This design was run with modified .lib files in place of the original ASAP7 PDK's. Gate delays, capacitances and power were changed (see the excerpt below), so these are not the results of the original ASAP7. The PDK's .lef, .gds and wire RC files are unchanged.

[config.mk]
export PLATFORM = asap7
export DESIGN_NAME = prco_sequencer
export DESIGN_NICKNAME = d
export VERILOG_FILES = /design/src/rtl/prco_seq_pkg.sv /design/src/rtl/prco_bp_match.sv /design/src/rtl/prco_sequencer.sv
export SDC_FILE = /design/constraint.sdc
export NUM_CORES = 1
export LEC_CHECK = 0
export ABC_AREA = 0
export ABC_CLOCK_PERIOD_IN_PS = 890
export BUFFER_PORTS_ARGS = -buffer_cell BUFx4_ASAP7_75t_R
export CAP_MARGIN = 25
export CORE_MARGIN = 1
export CORE_UTILIZATION = 35
export CORNER = WC
export CTS_CLUSTER_SIZE = 20
export DETAILED_ROUTE_END_ITERATION = 8
export PLACE_DENSITY_LB_ADDON = 0.15
export SLEW_MARGIN = 10
export SYNTH_ARGS = -nofsm -noshare
export SYNTH_HDL_FRONTEND = slang
export SYNTH_HIERARCHICAL = 1
export SYNTH_MINIMUM_KEEP_SIZE = 0
export SYNTH_SLANG_ARGS = --single-unit
export WC_NLDM_LIB_FILES = /design/modified/asap7sc7p5t_AO_RVT_SS_nldm_211120.lib /design/modified/asap7sc7p5t_INVBUF_RVT_SS_nldm_220122.lib /design/modified/asap7sc7p5t_OA_RVT_SS_nldm_211120.lib /design/modified/asap7sc7p5t_SIMPLE_RVT_SS_nldm_211120.lib /design/modified/asap7sc7p5t_SEQ_RVT_SS_nldm_220123.lib
[constraint.sdc]
# times in ps, capacitances in fF
create_clock -name i_clk -period 890 [get_ports i_clk]
set_input_delay 89 -clock i_clk [delete_from_list [all_inputs] [get_ports i_clk]]
set_output_delay 89 -clock i_clk [all_outputs]
set_load 2 [all_outputs]
[src/rtl/prco_seq_pkg.sv]
// prco_seq_pkg: shared state/mode encodings and sizing helper for the prco sequencer
package prco_seq_pkg;
  typedef enum logic [2:0] {
    S_INIT  = 3'd0,
    S_ISSUE = 3'd1,
    S_WAIT  = 3'd2,
    S_FLUSH = 3'd3,
    S_HALT  = 3'd4
  } state_e;
  localparam logic MODE_RUN = 1'b0;
  localparam logic MODE_STEP = 1'b1;
  localparam int DEFAULT_FLUSH_CYCLES = 3;
  // Bits needed to hold values 0..n-1, never less than one.
  function automatic int cnt_w(input int n);
    return n > 1 ? $clog2(n) : 1;
  endfunction
endpackage

[src/rtl/prco_bp_match.sv]
// prco_bp_match: breakpoint address/enable register file with a parallel PC comparator
module prco_bp_match
  import prco_seq_pkg::*;
#(
  parameter int PC_W = 16,
  parameter int NUM_BP = 2,
  localparam int IDX_W = cnt_w(NUM_BP)
) (
  input  logic             i_clk,
  input  logic             i_reset,
  input  logic             wr_i,
  input  logic [IDX_W-1:0] idx_i,
  input  logic [PC_W-1:0]  addr_i,
  input  logic             en_i,
  input  logic [PC_W-1:0]  pc_i,
  output logic             hit_o
);
  logic [PC_W-1:0] addr_q [NUM_BP];
  logic [NUM_BP-1:0] en_q;
  always_ff @(posedge i_clk or posedge i_reset)
    if (i_reset) begin
      addr_q <= '{default: '0};
      en_q <= '0;
    end else if (wr_i) begin
      addr_q[idx_i] <= addr_i;
      en_q[idx_i] <= en_i;
    end
  always_comb begin
    hit_o = 1'b0;
    for (int i = 0; i < NUM_BP; i++) hit_o = hit_o | (en_q[i] && addr_q[i] == pc_i);
  end
endmodule

[src/rtl/prco_sequencer.sv]
// prco_sequencer: owns the PC and the issue FSM; handles retire, branch flush,
// halt/resume, single-step and hardware breakpoints.
module prco_sequencer
  import prco_seq_pkg::*;
#(
  parameter int PC_W = 16,
  parameter logic [PC_W-1:0] RESET_VEC = '0,
  parameter int FLUSH_CYCLES = DEFAULT_FLUSH_CYCLES,
  parameter int NUM_BP = 2,
  parameter int CNT_W = 32,
  localparam int IDX_W = cnt_w(NUM_BP),
  localparam int FL_W = cnt_w(FLUSH_CYCLES)
) (
  input  logic             i_clk,
  input  logic             i_reset,
  input  logic             i_mode,
  input  logic             i_step,
  input  logic             i_done,
  input  logic             i_branch,
  input  logic [PC_W-1:0]  i_branch_target,
  input  logic             i_halt,
  input  logic             i_resume,
  input  logic             i_bp_wr,
  input  logic [IDX_W-1:0] i_bp_idx,
  input  logic [PC_W-1:0]  i_bp_addr,
  input  logic             i_bp_en,
  output logic [PC_W-1:0]  q_pc,
  output logic             q_fetch_ce,
  output logic             q_instr_clk,
  output logic             q_halted,
  output logic             q_bp_hit,
  output logic [2:0]       q_state,
  output logic [CNT_W-1:0] q_retired
);
  state_e state_q, state_d;
  logic [PC_W-1:0] pc_q, pc_d;
  logic [FL_W-1:0] cnt_q, cnt_d;
  logic [CNT_W-1:0] ret_q, ret_d;
  logic bp_hit_q, bp_hit_d, skip_q, skip_d, step_q, step_d, step_prev_q;
  logic hit, bp_stop, fetch, retire, taken, resume;
  prco_bp_match #(.PC_W(PC_W), .NUM_BP(NUM_BP)) u_bp (
    .i_clk  (i_clk),
    .i_reset(i_reset),
    .wr_i   (i_bp_wr),
    .idx_i  (i_bp_idx),
    .addr_i (i_bp_addr),
    .en_i   (i_bp_en),
    .pc_i   (pc_q),
    .hit_o  (hit)
  );
  // skip lets the instruction we were stopped on issue once after resume
  assign bp_stop = state_q == S_ISSUE && hit && !skip_q;
  assign fetch = state_q == S_ISSUE && !bp_stop && (i_mode != MODE_STEP || step_q);
  assign retire = state_q == S_WAIT && (i_halt || i_branch || i_done);
  assign taken = state_q == S_WAIT && !i_halt && i_branch;
  assign resume = state_q == S_HALT && i_resume;
  always_ff @(posedge i_clk or posedge i_reset)
    if (i_reset) begin
      state_q <= S_INIT;
      pc_q <= RESET_VEC;
      cnt_q <= '0;
      ret_q <= '0;
      bp_hit_q <= 1'b0;
      skip_q <= 1'b0;
      step_q <= 1'b0;
      step_prev_q <= 1'b0;
    end else begin
      state_q <= state_d;
      pc_q <= pc_d;
      cnt_q <= cnt_d;
      ret_q <= ret_d;
      bp_hit_q <= bp_hit_d;
      skip_q <= skip_d;
      step_q <= step_d;
      step_prev_q <= i_step;
    end
  always_comb begin
    state_d = state_q;
    case (state_q)
      S_INIT:  state_d = S_ISSUE;
      S_ISSUE: state_d = bp_stop ? S_HALT : fetch ? S_WAIT : S_ISSUE;
      S_WAIT:  state_d = i_halt ? S_HALT : i_branch ? S_FLUSH : i_done ? S_ISSUE : S_WAIT;
      S_FLUSH: state_d = cnt_q == '0 ? S_ISSUE : S_FLUSH;
      S_HALT:  state_d = i_resume ? S_ISSUE : S_HALT;
      default: state_d = S_INIT;
    endcase
    pc_d = taken ? i_branch_target : retire ? pc_q + PC_W'(1) : pc_q;
    cnt_d = taken ? FL_W'(FLUSH_CYCLES - 1) : (state_q == S_FLUSH && cnt_q != '0) ? cnt_q - FL_W'(1) : cnt_q;
    ret_d = ret_q + CNT_W'(retire);
    bp_hit_d = bp_stop ? 1'b1 : resume ? 1'b0 : bp_hit_q;
    skip_d = resume ? 1'b1 : fetch ? 1'b0 : skip_q;
    step_d = fetch ? 1'b0 : step_q | (i_step && !step_prev_q);
  end
  always_comb begin
    q_pc = pc_q;
    q_fetch_ce = fetch;
    q_instr_clk = retire;
    q_halted = state_q == S_HALT;
    q_bp_hit = bp_hit_q;
    q_state = state_q;
    q_retired = ret_q;
  end
endmodule

[asap7_excerpts/config.mk]
# From asap7/config.mk (excerpt)
# The design's config.mk overrides what is set with ?=.
export DONT_USE_CELLS          = *x1p*_ASAP7* *xp*_ASAP7*
export DONT_USE_CELLS          += SDF* ICG*
export IO_PLACER_H             ?= M4
export IO_PLACER_V             ?= M5
export MIN_ROUTING_LAYER       ?= M2
export MIN_CLK_ROUTING_LAYER   ?= M4
export MAX_ROUTING_LAYER       ?= M7
[asap7_excerpts/tech.lef]
# From asap7/lef/asap7_tech_1x_201209.lef (excerpt)
LAYER M2
  TYPE ROUTING ;
  DIRECTION HORIZONTAL ;
  WIDTH 0.018 ;
  PITCH 0.045 0.036 ;
END M2
LAYER M3
  TYPE ROUTING ;
  DIRECTION VERTICAL ;
  PITCH 0.036 ;
  WIDTH 0.018 ;
END M3
LAYER M4
  TYPE ROUTING ;
  DIRECTION HORIZONTAL ;
  PITCH 0.048 ;
  WIDTH 0.024 ;
END M4
LAYER M5
  TYPE ROUTING ;
  DIRECTION VERTICAL ;
  PITCH 0.048 ;
  WIDTH 0.024 ;
END M5
LAYER M6
  TYPE ROUTING ;
  DIRECTION HORIZONTAL ;
  PITCH 0.064 ;
  WIDTH 0.032 ;
END M6
LAYER M7
  TYPE ROUTING ;
  DIRECTION VERTICAL ;
  PITCH 0.064 ;
  WIDTH 0.032 ;
  TYPE ROUTING ;
  DIRECTION VERTICAL ;
END M7
# From asap7/lef/asap7sc7p5t_28_R_1x_220121a.lef (excerpt)
SITE asap7sc7p5t
  CLASS CORE ;
  SIZE 0.054 BY 0.270 ;
END asap7sc7p5t
[asap7_excerpts/setRC.tcl]
# From asap7/setRC.tcl (excerpt)
# kohm/um and fF/um, for estimates until the routed wires are extracted.
set_layer_rc -layer M2 -resistance 4.62311E-02 -capacitance 1.84542E-01
set_layer_rc -layer M3 -resistance 3.63251E-02 -capacitance 1.53955E-01
set_layer_rc -layer M4 -resistance 2.03083E-02 -capacitance 1.89434E-01
set_layer_rc -layer M5 -resistance 1.93005E-02 -capacitance 1.71593E-01
set_layer_rc -layer M6 -resistance 1.18619E-02 -capacitance 1.76146E-01
set_layer_rc -layer M7 -resistance 1.25311E-02 -capacitance 1.47030E-01
set_wire_rc -signal -resistance 3.23151E-02 -capacitance 1.73323E-01
set_wire_rc -clock -resistance 5.13971E-02 -capacitance 1.44549E-01
[asap7_excerpts/modified/cells.lib]
/* modified .lib (not the original values) */
/* An excerpt, not the whole library; the values are the modified ones that the flow read. Cells:
   for some kinds of gate, the type with the most instances after synthesis of run 1. Some cells of
   the worst setup path after layout of run 1 are included. Delay tables are given for some arcs of
   that path, cut to the rows and columns near its slews and loads. Of an arc's conditions, only
   those that set its delay on the path are kept. Further tables are examples, with their first few
   index points only. All files have the units and conditions of the first. Other cells, attributes
   and tables are omitted. */
/* /design/modified/asap7sc7p5t_AO_RVT_SS_nldm_211120.lib (modified) */
library (asap7sc7p5t_AO_RVT_SS_nldm_211120) {
  delay_model : table_lookup;
  capacitive_load_unit (1,ff);
  leakage_power_unit : "1pW";
  time_unit : "1ps";
  voltage_unit : "1V";
  nom_voltage : 0.63;
  lu_table_template (delay_template_7x7_x1) {
    variable_1 : input_net_transition;
    variable_2 : total_output_net_capacitance;
  }
  cell (AO21x1_ASAP7_75t_R) {
    area : 0.08748;
    leakage_power () {
      value : 1563.66;
    }
    pin (Y) {
      direction : output;
      function : "(A1 * A2) + (B)";
      max_capacitance : 46.08;
    }
    pin (A1) {
      direction : input;
      capacitance : 0.432185;
    }
    pin (A2) {
      direction : input;
      capacitance : 0.443732;
    }
    pin (B) {
      direction : input;
      capacitance : 0.444478;
    }
  }
  cell (AO32x1_ASAP7_75t_R) {
    area : 0.11664;
    pin (Y) {
      direction : output;
      function : "(A1 * A2 * A3) + (B1 * B2)";
      max_capacitance : 46.08;
      timing () {
        related_pin : "B2";
        timing_sense : positive_unate;
        timing_type : combinational;
        when : "(A1 * A2 * !A3 * B1)";
        cell_rise (delay_template_7x7_x1) {
          index_1 ("10, 20, 40");
          index_2 ("1.44, 2.88, 5.76");
          values ( \
            "33.3202, 42.0093, 57.8565", \
            "35.3892, 44.0815, 59.9205", \
            "39.5311, 48.2361, 64.1013" \
          );
        }
      }
    }
    pin (A1) {
      direction : input;
      capacitance : 0.392262;
    }
    pin (A2) {
      direction : input;
      capacitance : 0.321597;
    }
    pin (A3) {
      direction : input;
      capacitance : 0.362169;
    }
    pin (B1) {
      direction : input;
      capacitance : 0.348929;
    }
    pin (B2) {
      direction : input;
      capacitance : 0.313399;
    }
  }
}
/* /design/modified/asap7sc7p5t_INVBUF_RVT_SS_nldm_220122.lib (modified) */
library (asap7sc7p5t_INVBUF_RVT_SS_nldm_211120) {
  lu_table_template (delay_template_7x7_x1) {
    variable_1 : input_net_transition;
    variable_2 : total_output_net_capacitance;
  }
  cell (BUFx2_ASAP7_75t_R) {
    area : 0.0729;
    leakage_power () {
      value : 2074.49;
    }
    pin (Y) {
      direction : output;
      function : "A";
      max_capacitance : 92.16;
    }
    pin (A) {
      direction : input;
      capacitance : 0.52676;
    }
  }
  cell (BUFx4_ASAP7_75t_R) {
    area : 0.10206;
    pin (Y) {
      direction : output;
      function : "A";
      max_capacitance : 184.32;
      timing () {
        related_pin : "A";
        timing_sense : positive_unate;
        timing_type : combinational;
        cell_fall (delay_template_7x7_x1) {
          index_1 ("40, 80");
          index_2 ("2.88, 5.76");
          values ( \
            "30.3428, 33.5333", \
            "38.4041, 41.6515" \
          );
        }
      }
    }
    pin (A) {
      direction : input;
      capacitance : 0.53184;
    }
  }
  cell (INVx1_ASAP7_75t_R) {
    area : 0.04374;
    leakage_power () {
      value : 940.52;
    }
    pin (Y) {
      direction : output;
      function : "!A";
      max_capacitance : 46.08;
      timing () {
        related_pin : "A";
        timing_sense : negative_unate;
        timing_type : combinational;
        cell_rise (delay_template_7x7_x1) {
          index_1 ("40, 80");
          index_2 ("2.88, 5.76");
          values ( \
            "38.013, 57.0072", \
            "51.4217, 72.6547" \
          );
        }
      }
    }
    pin (A) {
      direction : input;
      capacitance : 0.561403;
    }
  }
}
/* /design/modified/asap7sc7p5t_OA_RVT_SS_nldm_211120.lib (modified) */
library (asap7sc7p5t_OA_RVT_SS_nldm_211120) {
  lu_table_template (delay_template_7x7_x1) {
    variable_1 : input_net_transition;
    variable_2 : total_output_net_capacitance;
  }
  power_lut_template (power_template_7x7_x1) {
    variable_1 : input_transition_time;
    variable_2 : total_output_net_capacitance;
  }
  cell (OA21x2_ASAP7_75t_R) {
    area : 0.10206;
    leakage_power () {
      value : 3069.69;
    }
    pin (Y) {
      direction : output;
      function : "(A1 * B) + (A2 * B)";
      max_capacitance : 92.16;
      timing () {
        related_pin : "A1";
        timing_sense : positive_unate;
        timing_type : combinational;
        cell_rise (delay_template_7x7_x1) {
          index_1 ("5, 10");
          index_2 ("1.44, 2.88, 5.76");
          values ( \
            "25.3657, 30.2396, 38.7463", \
            "26.6519, 31.5324, 40.042" \
          );
        }
      }
      internal_power () {
        related_pin : "B";
        when : "(!A1 * A2)";
        rise_power (power_template_7x7_x1) {
          index_1 ("5, 10, 20");
          index_2 ("1.44, 2.88, 5.76");
          values ( \
            "0.195469, 0.204055, 0.212056", \
            "0.192734, 0.201018, 0.209156", \
            "0.188115, 0.195616, 0.203743" \
          );
        }
      }
    }
    pin (A1) {
      direction : input;
      capacitance : 0.538655;
    }
    pin (A2) {
      direction : input;
      capacitance : 0.57007;
    }
    pin (B) {
      direction : input;
      capacitance : 0.558188;
    }
  }
}
/* /design/modified/asap7sc7p5t_SIMPLE_RVT_SS_nldm_211120.lib (modified) */
library (asap7sc7p5t_SIMPLE_RVT_SS_nldm_211120) {
  lu_table_template (delay_template_7x7_x1) {
    variable_1 : input_net_transition;
    variable_2 : total_output_net_capacitance;
  }
  power_lut_template (power_template_7x7_x1) {
    variable_1 : input_transition_time;
    variable_2 : total_output_net_capacitance;
  }
  cell (AND4x1_ASAP7_75t_R) {
    area : 0.10206;
    leakage_power () {
      value : 1258.89;
    }
    pin (Y) {
      direction : output;
      function : "(A * B * C * D)";
      max_capacitance : 46.08;
      timing () {
        related_pin : "B";
        timing_sense : positive_unate;
        timing_type : combinational;
        cell_fall (delay_template_7x7_x1) {
          index_1 ("10, 20, 40");
          index_2 ("1.44, 2.88, 5.76");
          values ( \
            "29.3591, 37.2006, 52.2936", \
            "33.289, 41.139, 56.2407", \
            "40.0904, 47.9777, 63.1119" \
          );
        }
      }
    }
    pin (A) {
      direction : input;
      capacitance : 0.497755;
    }
    pin (B) {
      direction : input;
      capacitance : 0.459847;
    }
    pin (C) {
      direction : input;
      capacitance : 0.456578;
    }
    pin (D) {
      direction : input;
      capacitance : 0.473833;
    }
  }
  cell (NAND2x1_ASAP7_75t_R) {
    area : 0.08748;
    leakage_power () {
      value : 1254.48;
    }
    pin (Y) {
      direction : output;
      function : "(!A) + (!B)";
      max_capacitance : 46.08;
      timing () {
        related_pin : "B";
        timing_sense : negative_unate;
        timing_type : combinational;
        cell_fall (delay_template_7x7_x1) {
          index_1 ("40, 80, 160");
          index_2 ("0.72, 1.44, 2.88");
          values ( \
            "11.6307, 14.9559, 20.1906", \
            "14.8881, 19.4495, 26.688", \
            "18.7261, 25.101, 35.0422" \
          );
        }
      }
    }
    pin (A) {
      direction : input;
      capacitance : 0.804662;
    }
    pin (B) {
      direction : input;
      capacitance : 0.804266;
    }
  }
  cell (NOR2x1_ASAP7_75t_R) {
    area : 0.08748;
    leakage_power () {
      value : 1988.22;
    }
    pin (Y) {
      direction : output;
      function : "(!A * !B)";
      max_capacitance : 46.08;
      timing () {
        related_pin : "A";
        timing_sense : negative_unate;
        timing_type : combinational;
        cell_rise (delay_template_7x7_x1) {
          index_1 ("5, 10, 20");
          index_2 ("0.72, 1.44");
          values ( \
            "14.363, 19.1526", \
            "16.0441, 20.8692", \
            "18.9543, 23.8155" \
          );
        }
      }
    }
    pin (A) {
      direction : input;
      capacitance : 0.836782;
    }
    pin (B) {
      direction : input;
      capacitance : 0.850532;
    }
  }
  cell (OR4x1_ASAP7_75t_R) {
    area : 0.10206;
    leakage_power () {
      value : 1621.73;
    }
    pin (Y) {
      direction : output;
      function : "(A) + (B) + (C) + (D)";
      max_capacitance : 46.08;
      timing () {
        related_pin : "A";
        timing_sense : positive_unate;
        timing_type : combinational;
        cell_rise (delay_template_7x7_x1) {
          index_1 ("5, 10, 20");
          index_2 ("0.72, 1.44, 2.88");
          values ( \
            "18.9465, 23.7427, 32.9309", \
            "20.7883, 25.5854, 34.8237", \
            "24.2634, 29.0704, 38.202" \
          );
        }
      }
    }
    pin (A) {
      direction : input;
      capacitance : 0.614927;
    }
    pin (B) {
      direction : input;
      capacitance : 0.565967;
    }
    pin (C) {
      direction : input;
      capacitance : 0.561497;
    }
    pin (D) {
      direction : input;
      capacitance : 0.58269;
    }
  }
  cell (TIEHIx1_ASAP7_75t_R) {
    area : 0.04374;
    leakage_power () {
      value : 1.08338;
    }
    pin (H) {
      direction : output;
      function : "1";
    }
  }
  cell (XNOR2x2_ASAP7_75t_R) {
    area : 0.16038;
    leakage_power () {
      value : 4427.95;
    }
    pin (Y) {
      direction : output;
      function : "(A * B) + (!A * !B)";
      max_capacitance : 92.16;
      internal_power () {
        related_pin : "B";
        when : "!A";
        rise_power (power_template_7x7_x1) {
          index_1 ("5, 10, 20");
          index_2 ("1.44, 2.88");
          values ( \
            "0.390928, 0.396506", \
            "0.387351, 0.392811", \
            "0.383822, 0.389314" \
          );
        }
      }
    }
    pin (A) {
      direction : input;
      capacitance : 0.75784;
    }
    pin (B) {
      direction : input;
      capacitance : 0.721384;
    }
  }
  cell (XOR2x1_ASAP7_75t_R) {
    area : 0.17496;
    pin (Y) {
      direction : output;
      function : "(A * !B) + (!A * B)";
      max_capacitance : 46.08;
      timing () {
        related_pin : "B";
        timing_sense : positive_unate;
        timing_type : combinational;
        when : "!A";
        cell_rise (delay_template_7x7_x1) {
          index_1 ("40, 80, 160");
          index_2 ("0.72, 1.44");
          values ( \
            "29.7636, 33.658", \
            "36.4121, 40.3722", \
            "45.6609, 49.6587" \
          );
        }
      }
    }
    pin (A) {
      direction : input;
      capacitance : 1.18237;
    }
    pin (B) {
      direction : input;
      capacitance : 1.18883;
    }
  }
}
/* /design/modified/asap7sc7p5t_SEQ_RVT_SS_nldm_220123.lib (modified) */
library (asap7sc7p5t_SEQ_RVT_SS_nldm_220123) {
  lu_table_template (delay_template_7x7) {
    variable_1 : input_net_transition;
    variable_2 : total_output_net_capacitance;
  }
  power_lut_template (passive_power_template_7x1) {
    variable_1 : input_transition_time;
  }
  cell (DFFASRHQNx1_ASAP7_75t_R) {
    area : 0.37908;
    leakage_power () {
      value : 3844.21;
    }
    pin (QN) {
      direction : output;
      function : "IQN";
      max_capacitance : 46.08;
      timing () {
        related_pin : "CLK";
        timing_sense : non_unate;
        timing_type : rising_edge;
        cell_fall (delay_template_7x7) {
          index_1 ("20, 40, 80");
          index_2 ("1.44, 2.88, 5.76");
          values ( \
            "77.1361, 88.6407, 105.282", \
            "82.7285, 94.2411, 110.871", \
            "91.6807, 103.194, 119.841" \
          );
        }
      }
    }
    pin (CLK) {
      direction : input;
      capacitance : 0.442662;
      internal_power () {
        when : "(!D * !RESETN * !SETN * !QN)";
        rise_power (passive_power_template_7x1) {
          index_1 ("5, 10");
          values ( \
            "0.309911, 0.307616" \
          );
        }
      }
    }
    pin (D) {
      direction : input;
      capacitance : 0.538367;
    }
    pin (RESETN) {
      direction : input;
      capacitance : 0.718106;
    }
    pin (SETN) {
      direction : input;
      capacitance : 1.04694;
    }
    ff (IQN,IQNN) {
      clear : "!SETN";
      clocked_on : "CLK";
      next_state : "!D";
      preset : "!RESETN";
    }
  }
}
# results with the modified .lib
; The excerpt's cells in the synthesized netlist of run 1
[synth_cells_by_type]
columns = cell_type, count, total_area_um2
row1 = DFFASRHQNx1, 91, 34.496
row2 = INVx1, 68, 2.974
row3 = NAND2x1, 47, 4.112
row4 = OA21x2, 43, 4.389
row5 = XNOR2x2, 30, 4.811
row6 = OR4x1, 25, 2.552
row7 = BUFx2, 25, 1.822
row8 = AO21x1, 22, 1.925
row9 = NOR2x1, 13, 1.137
row10 = XOR2x1, 12, 2.100
row11 = AND4x1, 11, 1.123
row12 = AO32x1, 4, 0.467
row13 = TIEHIx1, 2, 0.087
row14 = types not in the excerpt (23), 102, 11.664
row15 = all cells, 495, 73.658

; Worst setup path after layout of run 1, arc by arc
; Loads are pin plus wire capacitance. Wire resistance can move a delay away from a plain table lookup.
[layout_path_start]
kind = flip-flop to output port
launch_clock_arrival_ps = 52.8
[layout_arcs]
columns = cell_type, arc, edge_in_out, input_wire_delay_ps, in_slew_ps, fanout, output_load_fF, arc_delay_ps, t_out_ps
row1 = DFFASRHQNx1, CLK->QN, rise->fall, 0.0, 22.5, 6, 4.12, 96.4, 149.1
row2 = INVx1, A->Y, fall->rise, 0.2, 60.3, 5, 4.37, 55.0, 204.4
row3 = XOR2x1, B->Y, rise->rise, 0.5, 78.2, 1, 0.52, 35.0, 239.9
row4 = AND4x1, D->Y, rise->rise, 0.0, 21.7, 1, 0.54, 48.3, 288.2
row5 = AND5x1, D->Y, rise->rise, 0.1, 21.6, 1, 0.44, 63.9, 352.2
row6 = AO32x1, B2->Y, rise->rise, 0.0, 22.9, 3, 2.99, 44.9, 397.2
row7 = NAND2x1, B->Y, rise->fall, 0.9, 43.8, 1, 0.56, 11.2, 409.2
row8 = AND4x1, B->Y, fall->fall, 0.0, 11.9, 4, 3.28, 39.8, 449.1
row9 = BUFx4, A->Y, fall->fall, 0.4, 42.8, 1, 2.18, 30.1, 479.6
[layout_capture]
arrival_time_ps = 479.8
required_ps = 801.0
slack_ps = 321.2

# results with the modified .lib
==> metrics.yaml, run 1 <==
run_status:
  outcome: "completed"
cells_and_area:
  area_delta_synth_final_pct: 23.3
  drive_above_1_share_pct: 33.5
  antenna_cells: 0
  n_fill_cell: 1045
  nNetsFinal: 714
  final_core_util_pct: 43.9
die:
  die_w_um: 16.5
  coreArea_um2: 207
  rows: 53
  initial_core_util_pct: 35.6
  die_h_um: 16.5
  die-area_um2: 272
  pin_count: 98
setup_path:
  reg2reg_to: "q_pc[8]$_DFFE_PP0P_"
  endpoint_kind: "output port"
  worstReg2RegStart: "q_state[2]$_DFF_PP0_"
  cp-start-kind: "register"
  arrival_ps: 480
  reg2regPathDepth: 7
  crit_family: "simple AND/OR/NAND/NOR gates"
  slowest_delay_ps: 96
  setup.worst_path.start: "q_pc[0]$_DFFE_PP0P_"
  cpMostUsedCell: "AND4x1"
  crit_type: "register to output port"
  critPathRequiredTime_ps: 801
  cp_max_fo: 6
  crit_path_cell_trace: "INVx1 > XOR2x1 > AND4x1 > AND5x1 > AO32x1 > NAND2x1 > AND4x1 > BUFx4"
  crit_buf_inv: 2
  cp_num_cells: 8
  reg2reg_slack_ps: 420
  worst_path_max_delay_cell: "DFFASRHQNx1"
synthesis:
  synth_cell_types: 36
  synth_area_per_cell_um2: 0.149
  synthesis.yosys.warnings: 33
  synth_seq_area_share_pct: 46.8
  mappedNetlistArea_um2: 73.7
  netlist_instances: 495
  synth-seq-cells: 91
cts:
  cts_setup_buffers: 0
  cts-root-buf: "BUFx4"
  h-tree-depth: 3
  clkSinkCount: 91
  holdBufCountCts: 0
  cts_inserted_buffers: 9
  ctsResizeCount: 0
  clkTransAtPathRegs_ps: 24
  cts_tree: "done"
  clk_latency_ps: 55
  cts_max_path_buffers: 2
timing:
  min_period_ps: 569
  rsz0062_at_grt: "false"
  setup_violations: 0
  fin_skew_ps: 5.74
  slew_headroom_pct: 26.7
  max_clock_freq_ghz: 1.76
  tns_ps: 0
  final.period_utilization_pct: 63.9
  finalMaxSlewViolations: 0
  tightest_slew_ps: 234
  hold_violations: 0
min_path:
  holdPathStages: 1
  min_path_type: "input port to register"
  holdPathEnd: "step_prev_q$_DFF_PP0_"
  hp-start: "i_step"
global_route:
  grt_pass1_vias: 4755
  gr-total-overflow: 0
  grt_usage_pct: 7.29
  grt_max_degree: 38
  grt_pass1_wl_mm: 2.47
pwr:
  p_comb_share_pct: 38.3
  switching_power_uw: 117
  p_int_uw: 291
  total_power_uw: 410
  leakage_uw: 1.02
  power_density_nw_per_um2: 4510
  p_seq_share_pct: 44.9
  ir_drop_v: 0.00133
  swShare_pct: 28.6
  p_clk_share_pct: 16.8
route:
  antenna_left: 0
  drtIter0Drc: 95
  dr.pass1.iters: 4
  vias: 5047
  routed_wl_mm: 1.60
  avgRoutedWirePerCell_um: 2.04
  post-route-drc-count: 0
  vias_per_cell: 6.47
place:
  hpwl_mm: 1.23
  portBuffers: 97
  place.gp.congestion: 0.559
job:
  max_cap_viol_count: 0
==> worst reg2reg max path: cells and delay by family, from the launching register on <==
kind                   cells  stage delay (ps)
buffers and inverters      2              156
and+or+nand+nor            4              161
AOI/OAI and AO/OA          1               45
DFF                        1              100
==> how the worst max path moves through the flow <==
stage | end
after floorplan | q_fetch_ce
after global placement | q_fetch_ce
after detailed placement | q_fetch_ce
after CTS | q_fetch_ce
after global routing | q_fetch_ce
final | q_fetch_ce
==> flip-flops by register name, summed over array words and instances (netlist names) <==
signal / cells
u_bp/addr_q: 32
step_prev_q: 1
u_bp/en_q: 2
q_pc: 16
step_q: 1
cnt_q: 2
q_retired: 32
skip_q: 1
q_bp_hit: 1
q_state: 3
==> synth_stat cells, drive strengths merged <==
master | count | area [um2]
AND2 | 3 | 0.262
AND3 | 9 | 0.787
AND4 | 12 | 1.24
AND5 | 1 | 0.117
AO21 | 22 | 1.92
AO22 | 9 | 1.18
AO32 | 4 | 0.467
AOI21 | 7 | 0.816
AOI22 | 2 | 0.292
AOI221 | 1 | 0.204
BUF | 26 | 1.91
DFFASRHQN | 91 | 34.5
INV | 69 | 3.03
NAND2 | 47 | 4.11
NOR2 | 13 | 1.14
NOR3 | 2 | 0.321
OA21 | 43 | 4.39
OA211 | 3 | 0.350
OA22 | 1 | 0.146
OA222 | 2 | 0.350
OAI21 | 6 | 0.700
OAI22 | 1 | 0.146
OR2 | 10 | 0.904
OR3 | 21 | 1.84
OR4 | 28 | 2.90
OR5 | 6 | 0.700
TIEHI | 2 | 0.0875
XNOR2 | 31 | 4.99
XOR2 | 23 | 3.86
==> logic make-up (layout without fill, tap and decap cells) <==
family,after synthesis,after routing,synth area share [%]
xor+xnor,54,54,12.0
compound gates,101,101,14.9
flops,91,91,46.8
buf+inv,95,185,6.71
simple gates,152,152,19.4
other cells,2,91,0.119
==> power by group through the flow <==
stage	clock, uW	sequential [uW]	combinational [uW]
global placement	0	186	157
finish	68.8	184	157
global route	72.7	186	164
floorplan	0	182	119
CTS	69.9	184	159
detailed placement	0	187	158
==> layer usage <==
layer | global-route usage, % | wire length [um]
M3 | 13.8 | 740
M4 | 3.12 | 140
M6 | 0 | 0
M2 | 16.5 | 640
M7 | 0 | 0
M5 | 2.54 | 74
==> cells in the final DEF (no fill, tap or decap), types with 11 or more instances in the layout <==
cell type,Yosys,final
INVx1,68,66
XOR2x1,12,12
AO21x1,22,22
TIEHIx1,2,91
NAND2x1,47,47
OR4x1,25,25
BUFx4,0,106
XOR2x2,11,11
OR3x1,21,21
OA21x2,43,43
DFFASRHQNx1,91,91
XNOR2x2,30,30
AND4x1,11,11
NOR2x1,13,13
==> cell type report <==
type                       instances  area (um2)  share of cell area, %
clock buffer                      14        1.81                   1.99
inverter                          69        3.08                   3.39
multi-input combinational        307        34.1                   37.6
sequential                        91        34.5                   38.0
tap                              106        3.09                   3.40
tie                               91        3.98                   4.38
timing repair buffer             102        10.3                   11.3
==> through the flow <==
stage               setup WS [ps]  hold WS (ps)  instance area, um2  instances
global placement              385          68.4                89.0        766
floorplan                     412          64.7                77.6        584
global route                  300          31.0                90.8        780
CTS                           320          34.9                90.8        780
detailed placement            381          70.6                89.0        766
finish                        321          35.9                90.8        780
Power figures use the tool's default switching activity.
==> run 2: changes to the inputs <==
--- a/config.mk
+++ b/config.mk
@@ -5,8 +5,8 @@
 export SDC_FILE = /design/constraint.sdc
 export NUM_CORES = 1
 export LEC_CHECK = 0
-export ABC_AREA = 0
-export ABC_CLOCK_PERIOD_IN_PS = 890
+export ABC_AREA = 1
+export ABC_CLOCK_PERIOD_IN_PS = 540
 export BUFFER_PORTS_ARGS = -buffer_cell BUFx4_ASAP7_75t_R
 export CAP_MARGIN = 25
 export CORE_MARGIN = 1
==> constraint.sdc (replaced) <==
# times in ps, capacitances in fF
create_clock -name i_clk -period 540 [get_ports i_clk]
set_input_delay 54 -clock i_clk [delete_from_list [all_inputs] [get_ports i_clk]]
set_output_delay 54 -clock i_clk [all_outputs]
set_load 2 [all_outputs]
# results with the modified .lib
==> run 2 against run 1 <==
Power up 88%. Synthesized cell count increased by 40%. Clock skew up 0.20 ps. Routed wire length rose by 17%. Critical path depth up 3. Critical path type unchanged. Critical endpoint unchanged. Highest routed layer unchanged.
==> metrics.yaml, run 2 <==
place:
  portBuffers: 97
  place.gp.congestion: 0.536
  dp_cells: 983
  hpwl_mm: 1.46
timing:
  tightest_slew_ps: 249
  rsz0062_at_grt: "false"
  final.period_utilization_pct: 89.8
  finalMaxSlewViolations: 0
  min_period_ps: 485
  tns_ps: 0
  fin_skew_ps: 5.94
  max_clock_freq_ghz: 2.06
  hold_violations: 0
  setup_violations: 0
  slew_headroom_pct: 22.1
cts:
  cts_tree: "done"
  clk_latency_ps: 56
  cts_max_path_buffers: 2
  ctsResizeCount: 0
  h-tree-depth: 3
  cts_inserted_buffers: 9
  clkSinkCount: 91
  clkTransAtPathRegs_ps: 27
  cts-root-buf: "BUFx4"
route:
  drtIter0Drc: 50
  antenna_left: 0
  post-route-drc-count: 0
  routed_wl_mm: 1.87
  avgRoutedWirePerCell_um: 1.87
  dr.pass1.iters: 4
  vias_per_cell: 5.99
  vias: 5987
cells_and_area:
  area_delta_synth_final_pct: 20.7
  mostFrequentLayoutCells: "NAND2x1, BUFx4, INVx1, DFFASRHQNx1, TIEHIx1"
  drive_above_1_share_pct: 25.3
  nNetsFinal: 920
  final_core_util_pct: 42.6
  antenna_cells: 0
  stdcell_count: 1000
  layout_commonest_cell: "NAND2x1"
die:
  coreArea_um2: 255
  initial_core_util_pct: 35.3
  rows: 59
  die_w_um: 18.0
  die-area_um2: 325
  pin_count: 98
  die_h_um: 18.0
synthesis:
  yosysTopAreaCell: "DFFASRHQNx1"
  synth_seq_area_share_pct: 38.4
  synth_cell_types: 34
  synth-seq-cells: 91
  synthesis.yosys.warnings: 33
  synth.top_cell.area_share_pct: 38.4
  synth_common_cells: "NAND2x1, INVx1, DFFASRHQNx1"
  ys.flop_type: "DFFASRHQNx1"
  ys_top_cells_by_area: "DFFASRHQNx1, NAND2x1, NOR2x1, NAND3x1, INVx1"
  async_flop_share_pct: 100
  netlist_instances: 691
  synth_area_per_cell_um2: 0.130
  mappedNetlistArea_um2: 89.9
  synthMostInstantiatedCell: "NAND2x1"
pwr:
  p_clk_share_pct: 16.8
  power_density_nw_per_um2: 7110
  switching_power_uw: 264
  p_int_uw: 506
  ir_drop_v: 0.00353
  total_power_uw: 772
  leakage_uw: 1.23
  p_comb_share_pct: 45.0
  swShare_pct: 34.2
  p_seq_share_pct: 38.2
setup_path:
  reg2reg_slack_ps: 129
  reg2regPathDepth: 12
  critPathRequiredTime_ps: 486
  endpoint_kind: "output port"
  arrival_ps: 431
  cp_max_fo: 7
  crit_type: "register to output port"
  worstReg2RegStart: "q_pc[14]$_DFFE_PP0P_"
  cp-start-kind: "register"
  reg2reg_to: "q_state[1]$_DFF_PP0_"
min_path:
  holdPathStages: 2
  hp-start: "i_step"
  min_path_type: "input port to register"
  holdPathEnd: "step_prev_q$_DFF_PP0_"
global_route:
  grt_pass1_vias: 5611
  grt_usage_pct: 7.12
  gr-total-overflow: 0
  grt_max_degree: 47
  grt_pass1_wl_mm: 2.91
run_status:
  outcome: "completed"
job:
  max_cap_viol_count: 0
==> run 2: cell count changes after synthesis, moves of 18 or more <==
| cell | delta |
|---|---|
| OR4x1 | -25 |
| INVx2 | +18 |
| XNOR2x2 | -30 |
| NAND3x1 | +34 |
| INVx1 | +39 |
| NOR2x1 | +58 |
| NAND2x1 | +141 |
==> run 2: cell families after synthesis <==
| kind of cell | share of synthesized area (%) |
|---|---|
| and+or+nand+nor | 36.4 |
| buffers and inverters | 7.92 |
| AOI/OAI and AO/OA | 11.3 |
| DFF | 38.4 |
| xor gates and xnor gates | 5.97 |
| other | 0.0974 |
==> run 2: how the worst max path moves through the flow <==
stage | start | to | cells past startpoint
2_1_floorplan | q_pc[14]$_DFFE_PP0P_ | q_state[1]$_DFF_PP0_ | 13
6_report | q_pc[14]$_DFFE_PP0P_ | q_fetch_ce | 11
5_1_grt | q_pc[14]$_DFFE_PP0P_ | q_fetch_ce | 11
3_5_place_dp | q_pc[14]$_DFFE_PP0P_ | q_fetch_ce | 11
3_3_place_gp | q_pc[14]$_DFFE_PP0P_ | q_fetch_ce | 11
4_1_cts | q_pc[14]$_DFFE_PP0P_ | q_fetch_ce | 11
==> run 2: power groups by stage <==
| stage | Combinational (uW) | Sequential (uW) | Clock, uW |
|---|---|---|---|
| after CTS | 351 | 295 | 132 |
| final | 347 | 295 | 130 |
| after detailed placement | 350 | 300 | 0 |
| after global placement | 350 | 300 | 0 |
| after floorplan | 267 | 296 | 0 |
| after global routing | 367 | 297 | 137 |
==> run 2: what timing repair did <==
action                                 CTS  global route
hold buffers                             1             0
endpoints found under the hold margin    1             0
setup buffers                            0             0
==> run 2: area by class of cell <==
type	count	area [um2]
clock inverters	2	0.204
tie cells	91	3.98
clock buffers	14	2.00
inverters	129	6.09
flip-flops and latches	91	34.5
well taps	118	3.44
repair buffers	100	10.1
multi-input cells	455	48.2
fillers	1385	146
==> run 2: through the flow <==
step | cell area [um2] | hold slack, ps | setup slack, ps
global route | 108 | 8.99 | 26.0
detailed placement | 106 | 61.1 | 111
floorplan | 93.7 | 38.7 | 165
finish | 108 | 13.9 | 55.3
global placement | 106 | 61.0 | 112
CTS | 108 | 12.1 | 47.4
==> run 2: worst max-delay path, stage by stage (launching register included) <==
cell	delay, ps
DFFASRHQNx1	80
INVx1	67
NAND2x1	23
OAI21x1	13
NOR2x1	28
NAND3x2	15
INVx2	12
NAND3x1	17
NAND2x2	12
NAND2x1	15
AND3x1	62
BUFx4	30
==> run 2: routing by layer <==
metal	up-vias	share of wire (%)	global-route usage, %	wire length (um)
M6	0	0	0	0
M4	67	7.0	2.19	132
M2	3313	45	18.3	848
M5	0	3.0	1.96	57
M7	-	0	0	0
M1	2367	-	-	-
M3	240	45	12.8	836
==> run 3: changes to the inputs <==
--- a/config.mk
+++ b/config.mk
@@ -5,10 +5,10 @@
 export SDC_FILE = /design/constraint.sdc
 export NUM_CORES = 1
 export LEC_CHECK = 0
-export ABC_AREA = 1
 export ABC_CLOCK_PERIOD_IN_PS = 540
 export BUFFER_PORTS_ARGS = -buffer_cell BUFx4_ASAP7_75t_R
 export CAP_MARGIN = 25
+export CORE_ASPECT_RATIO = 1.75
 export CORE_MARGIN = 1
 export CORE_UTILIZATION = 35
 export CORNER = WC
# results with the modified .lib
==> run 3 against run 2 <==
Critical path depth is 3 lower. Final area down 15%. Largest cell class is now sequential cells. Global-route usage rose by 0.45 points. Clock-buffer cell count unchanged. Combinational power decreased by 24%. Maximum frequency down 6.8%. Critical endpoint unchanged. Non-clock buffer count up 6. Clock power is 20% lower. Hold slack gained 3.9 ps. Via count decreased by 14%. Utilization grew 2.0 points.
==> metrics.yaml, run 3 (synthesis results as in run 1) <==
place:
  place.gp.congestion: 0.521
  portBuffers: 97
  hpwl_mm: 1.32
global_route:
  gr-total-overflow: 0
  grt_pass1_wl_mm: 2.64
  grt_max_degree: 35
  grt_usage_pct: 7.57
  grt_pass1_vias: 4923
cts:
  cts-root-buf: "BUFx4"
  cts_setup_buffers: 0
  cts_inserted_buffers: 9
  clk_latency_ps: 53
  cts_max_path_buffers: 2
  h-tree-depth: 3
  cts_tree: "done"
  clkSinkCount: 91
  clkTransAtPathRegs_ps: 22
die:
  rows: 70
  die_h_um: 21.2
  initial_core_util_pct: 35.7
  die-area_um2: 275
  coreArea_um2: 206
  die_w_um: 13.0
  pin_count: 98
cells_and_area:
  mostFrequentLayoutCells: "BUFx4, DFFASRHQNx1, TIEHIx1, INVx1, NAND2x1"
  drive_above_1_share_pct: 34.6
  multi_input_area_um2: 34.1
  layout_commonest_cell: "BUFx4"
  area_delta_synth_final_pct: 24.9
  seqCellArea_um2: 34.5
  final_core_util_pct: 44.6
  nNetsFinal: 718
  antenna_cells: 0
  n_fill_cell: 1102
pwr:
  ir_drop_v: 0.00233
  power_density_nw_per_um2: 7300
  leakage_uw: 1.02
  total_power_uw: 672
setup_path:
  arrival_ps: 466
  cp_max_fo: 6
  reg2reg_to: "q_pc[13]$_DFFE_PP0P_"
  reg2regPathDepth: 5
  critPathRequiredTime_ps: 486
  cp-start-kind: "register"
  crit_type: "register to output port"
  worstReg2RegStart: "q_pc[2]$_DFFE_PP0P_"
  endpoint_kind: "output port"
  reg2reg_slack_ps: 85
route:
  routed_wl_mm: 1.69
  vias: 5144
  wl_m4_um: 94
  vias_per_cell: 6.28
  drtIter0Drc: 81
  avgRoutedWirePerCell_um: 2.06
  dr.pass1.iters: 3
  post-route-drc-count: 0
  wl_m3_um: 954
  wl_m2_um: 586
  antenna_left: 0
timing:
  min_period_ps: 520
  slew_headroom_pct: 21.7
  tightest_slew_ps: 251
  max_clock_freq_ghz: 1.92
  final.period_utilization_pct: 96.3
  setup_violations: 0
  fin_skew_ps: 4.20
  rsz0062_at_grt: "false"
  hold_violations: 0
  finalMaxSlewViolations: 0
  tns_ps: 0
min_path:
  holdPathStages: 2
  hp-start: "i_step"
  holdPathEnd: "step_prev_q$_DFF_PP0_"
  min_path_type: "input port to register"
job:
  max_cap_viol_count: 0
run_status:
  outcome: "completed"
## run 3: where the power goes
group / switching [uW] / internal (uW) / leakage (uW)
Combinational: 110 / 154 / 0.764
Clock: 51.5 / 52.4 / 0.0302
Sequential: 36.5 / 266 / 0.227
## run 3: stage by stage
stage	cells	worst slack, ps	cell area (um2)	hold WS, ps
final	819	19.7	92.0	17.8
after global routing	819	5.79	92.0	14.3
after CTS	818	7.28	91.9	1.09
after detailed placement	803	72.3	90.3	61.0
after global placement	803	78.4	90.3	61.0
after floorplan	584	79.3	77.6	38.7
## run 3: layout make-up
class | count | share of cell area (%)
tie | 91 | 4.33
clock inverter | 1 | 0.0792
sequential | 91 | 37.5
tap | 140 | 4.44
timing repair buffer | 106 | 11.5
clock buffer | 14 | 1.68
multi-input combinational | 307 | 37.1
inverter | 69 | 3.41
## run 3: what timing repair did
item                                    CTS  global route
endpoints found under the setup margin    0             1
hold buffers                              0             1
resized for setup                         0             4
endpoints found under the hold margin     0             1
## run 3: how the worst max path moves through the flow
| stage | start | end | slack, ps | depth (start not counted) |
|---|---|---|---|---|
| after detailed placement | q_pc[11]$_DFFE_PP0P_ | q_fetch_ce | 72 | 8 |
| after global placement | q_pc[4]$_DFFE_PP0P_ | q_fetch_ce | 78 | 8 |
| after CTS | q_pc[11]$_DFFE_PP0P_ | q_fetch_ce | 7 | 8 |
| after floorplan | q_pc[7]$_DFFE_PP0P_ | q_state[2]$_DFF_PP0_ | 79 | 10 |
| final | q_pc[3]$_DFFE_PP0P_ | q_fetch_ce | 20 | 8 |
| after global routing | q_pc[7]$_DFFE_PP0P_ | q_fetch_ce | 6 | 8 |
## run 3: worst max-delay path, stage by stage, from the launching register on
cell and delay [ps]:
DFFASRHQNx1 85, INVx1 50, OR2x2 43, AND4x1 46, AND4x1 53, AO32x1 51
NAND2x1 12, AND4x1 41, BUFx4 30
## run 3: metal layers
metal  GRT usage [%]  vias to the layer above  part of all wire [%]
M7                 0                        -                     0
M3              17.3                      223                    57
M6                 0                        0                     0
M1                 -                     1904                     -
M5              2.28                        0                   3.0
M4              2.06                       56                   5.6
M2              14.8                     2961                    35
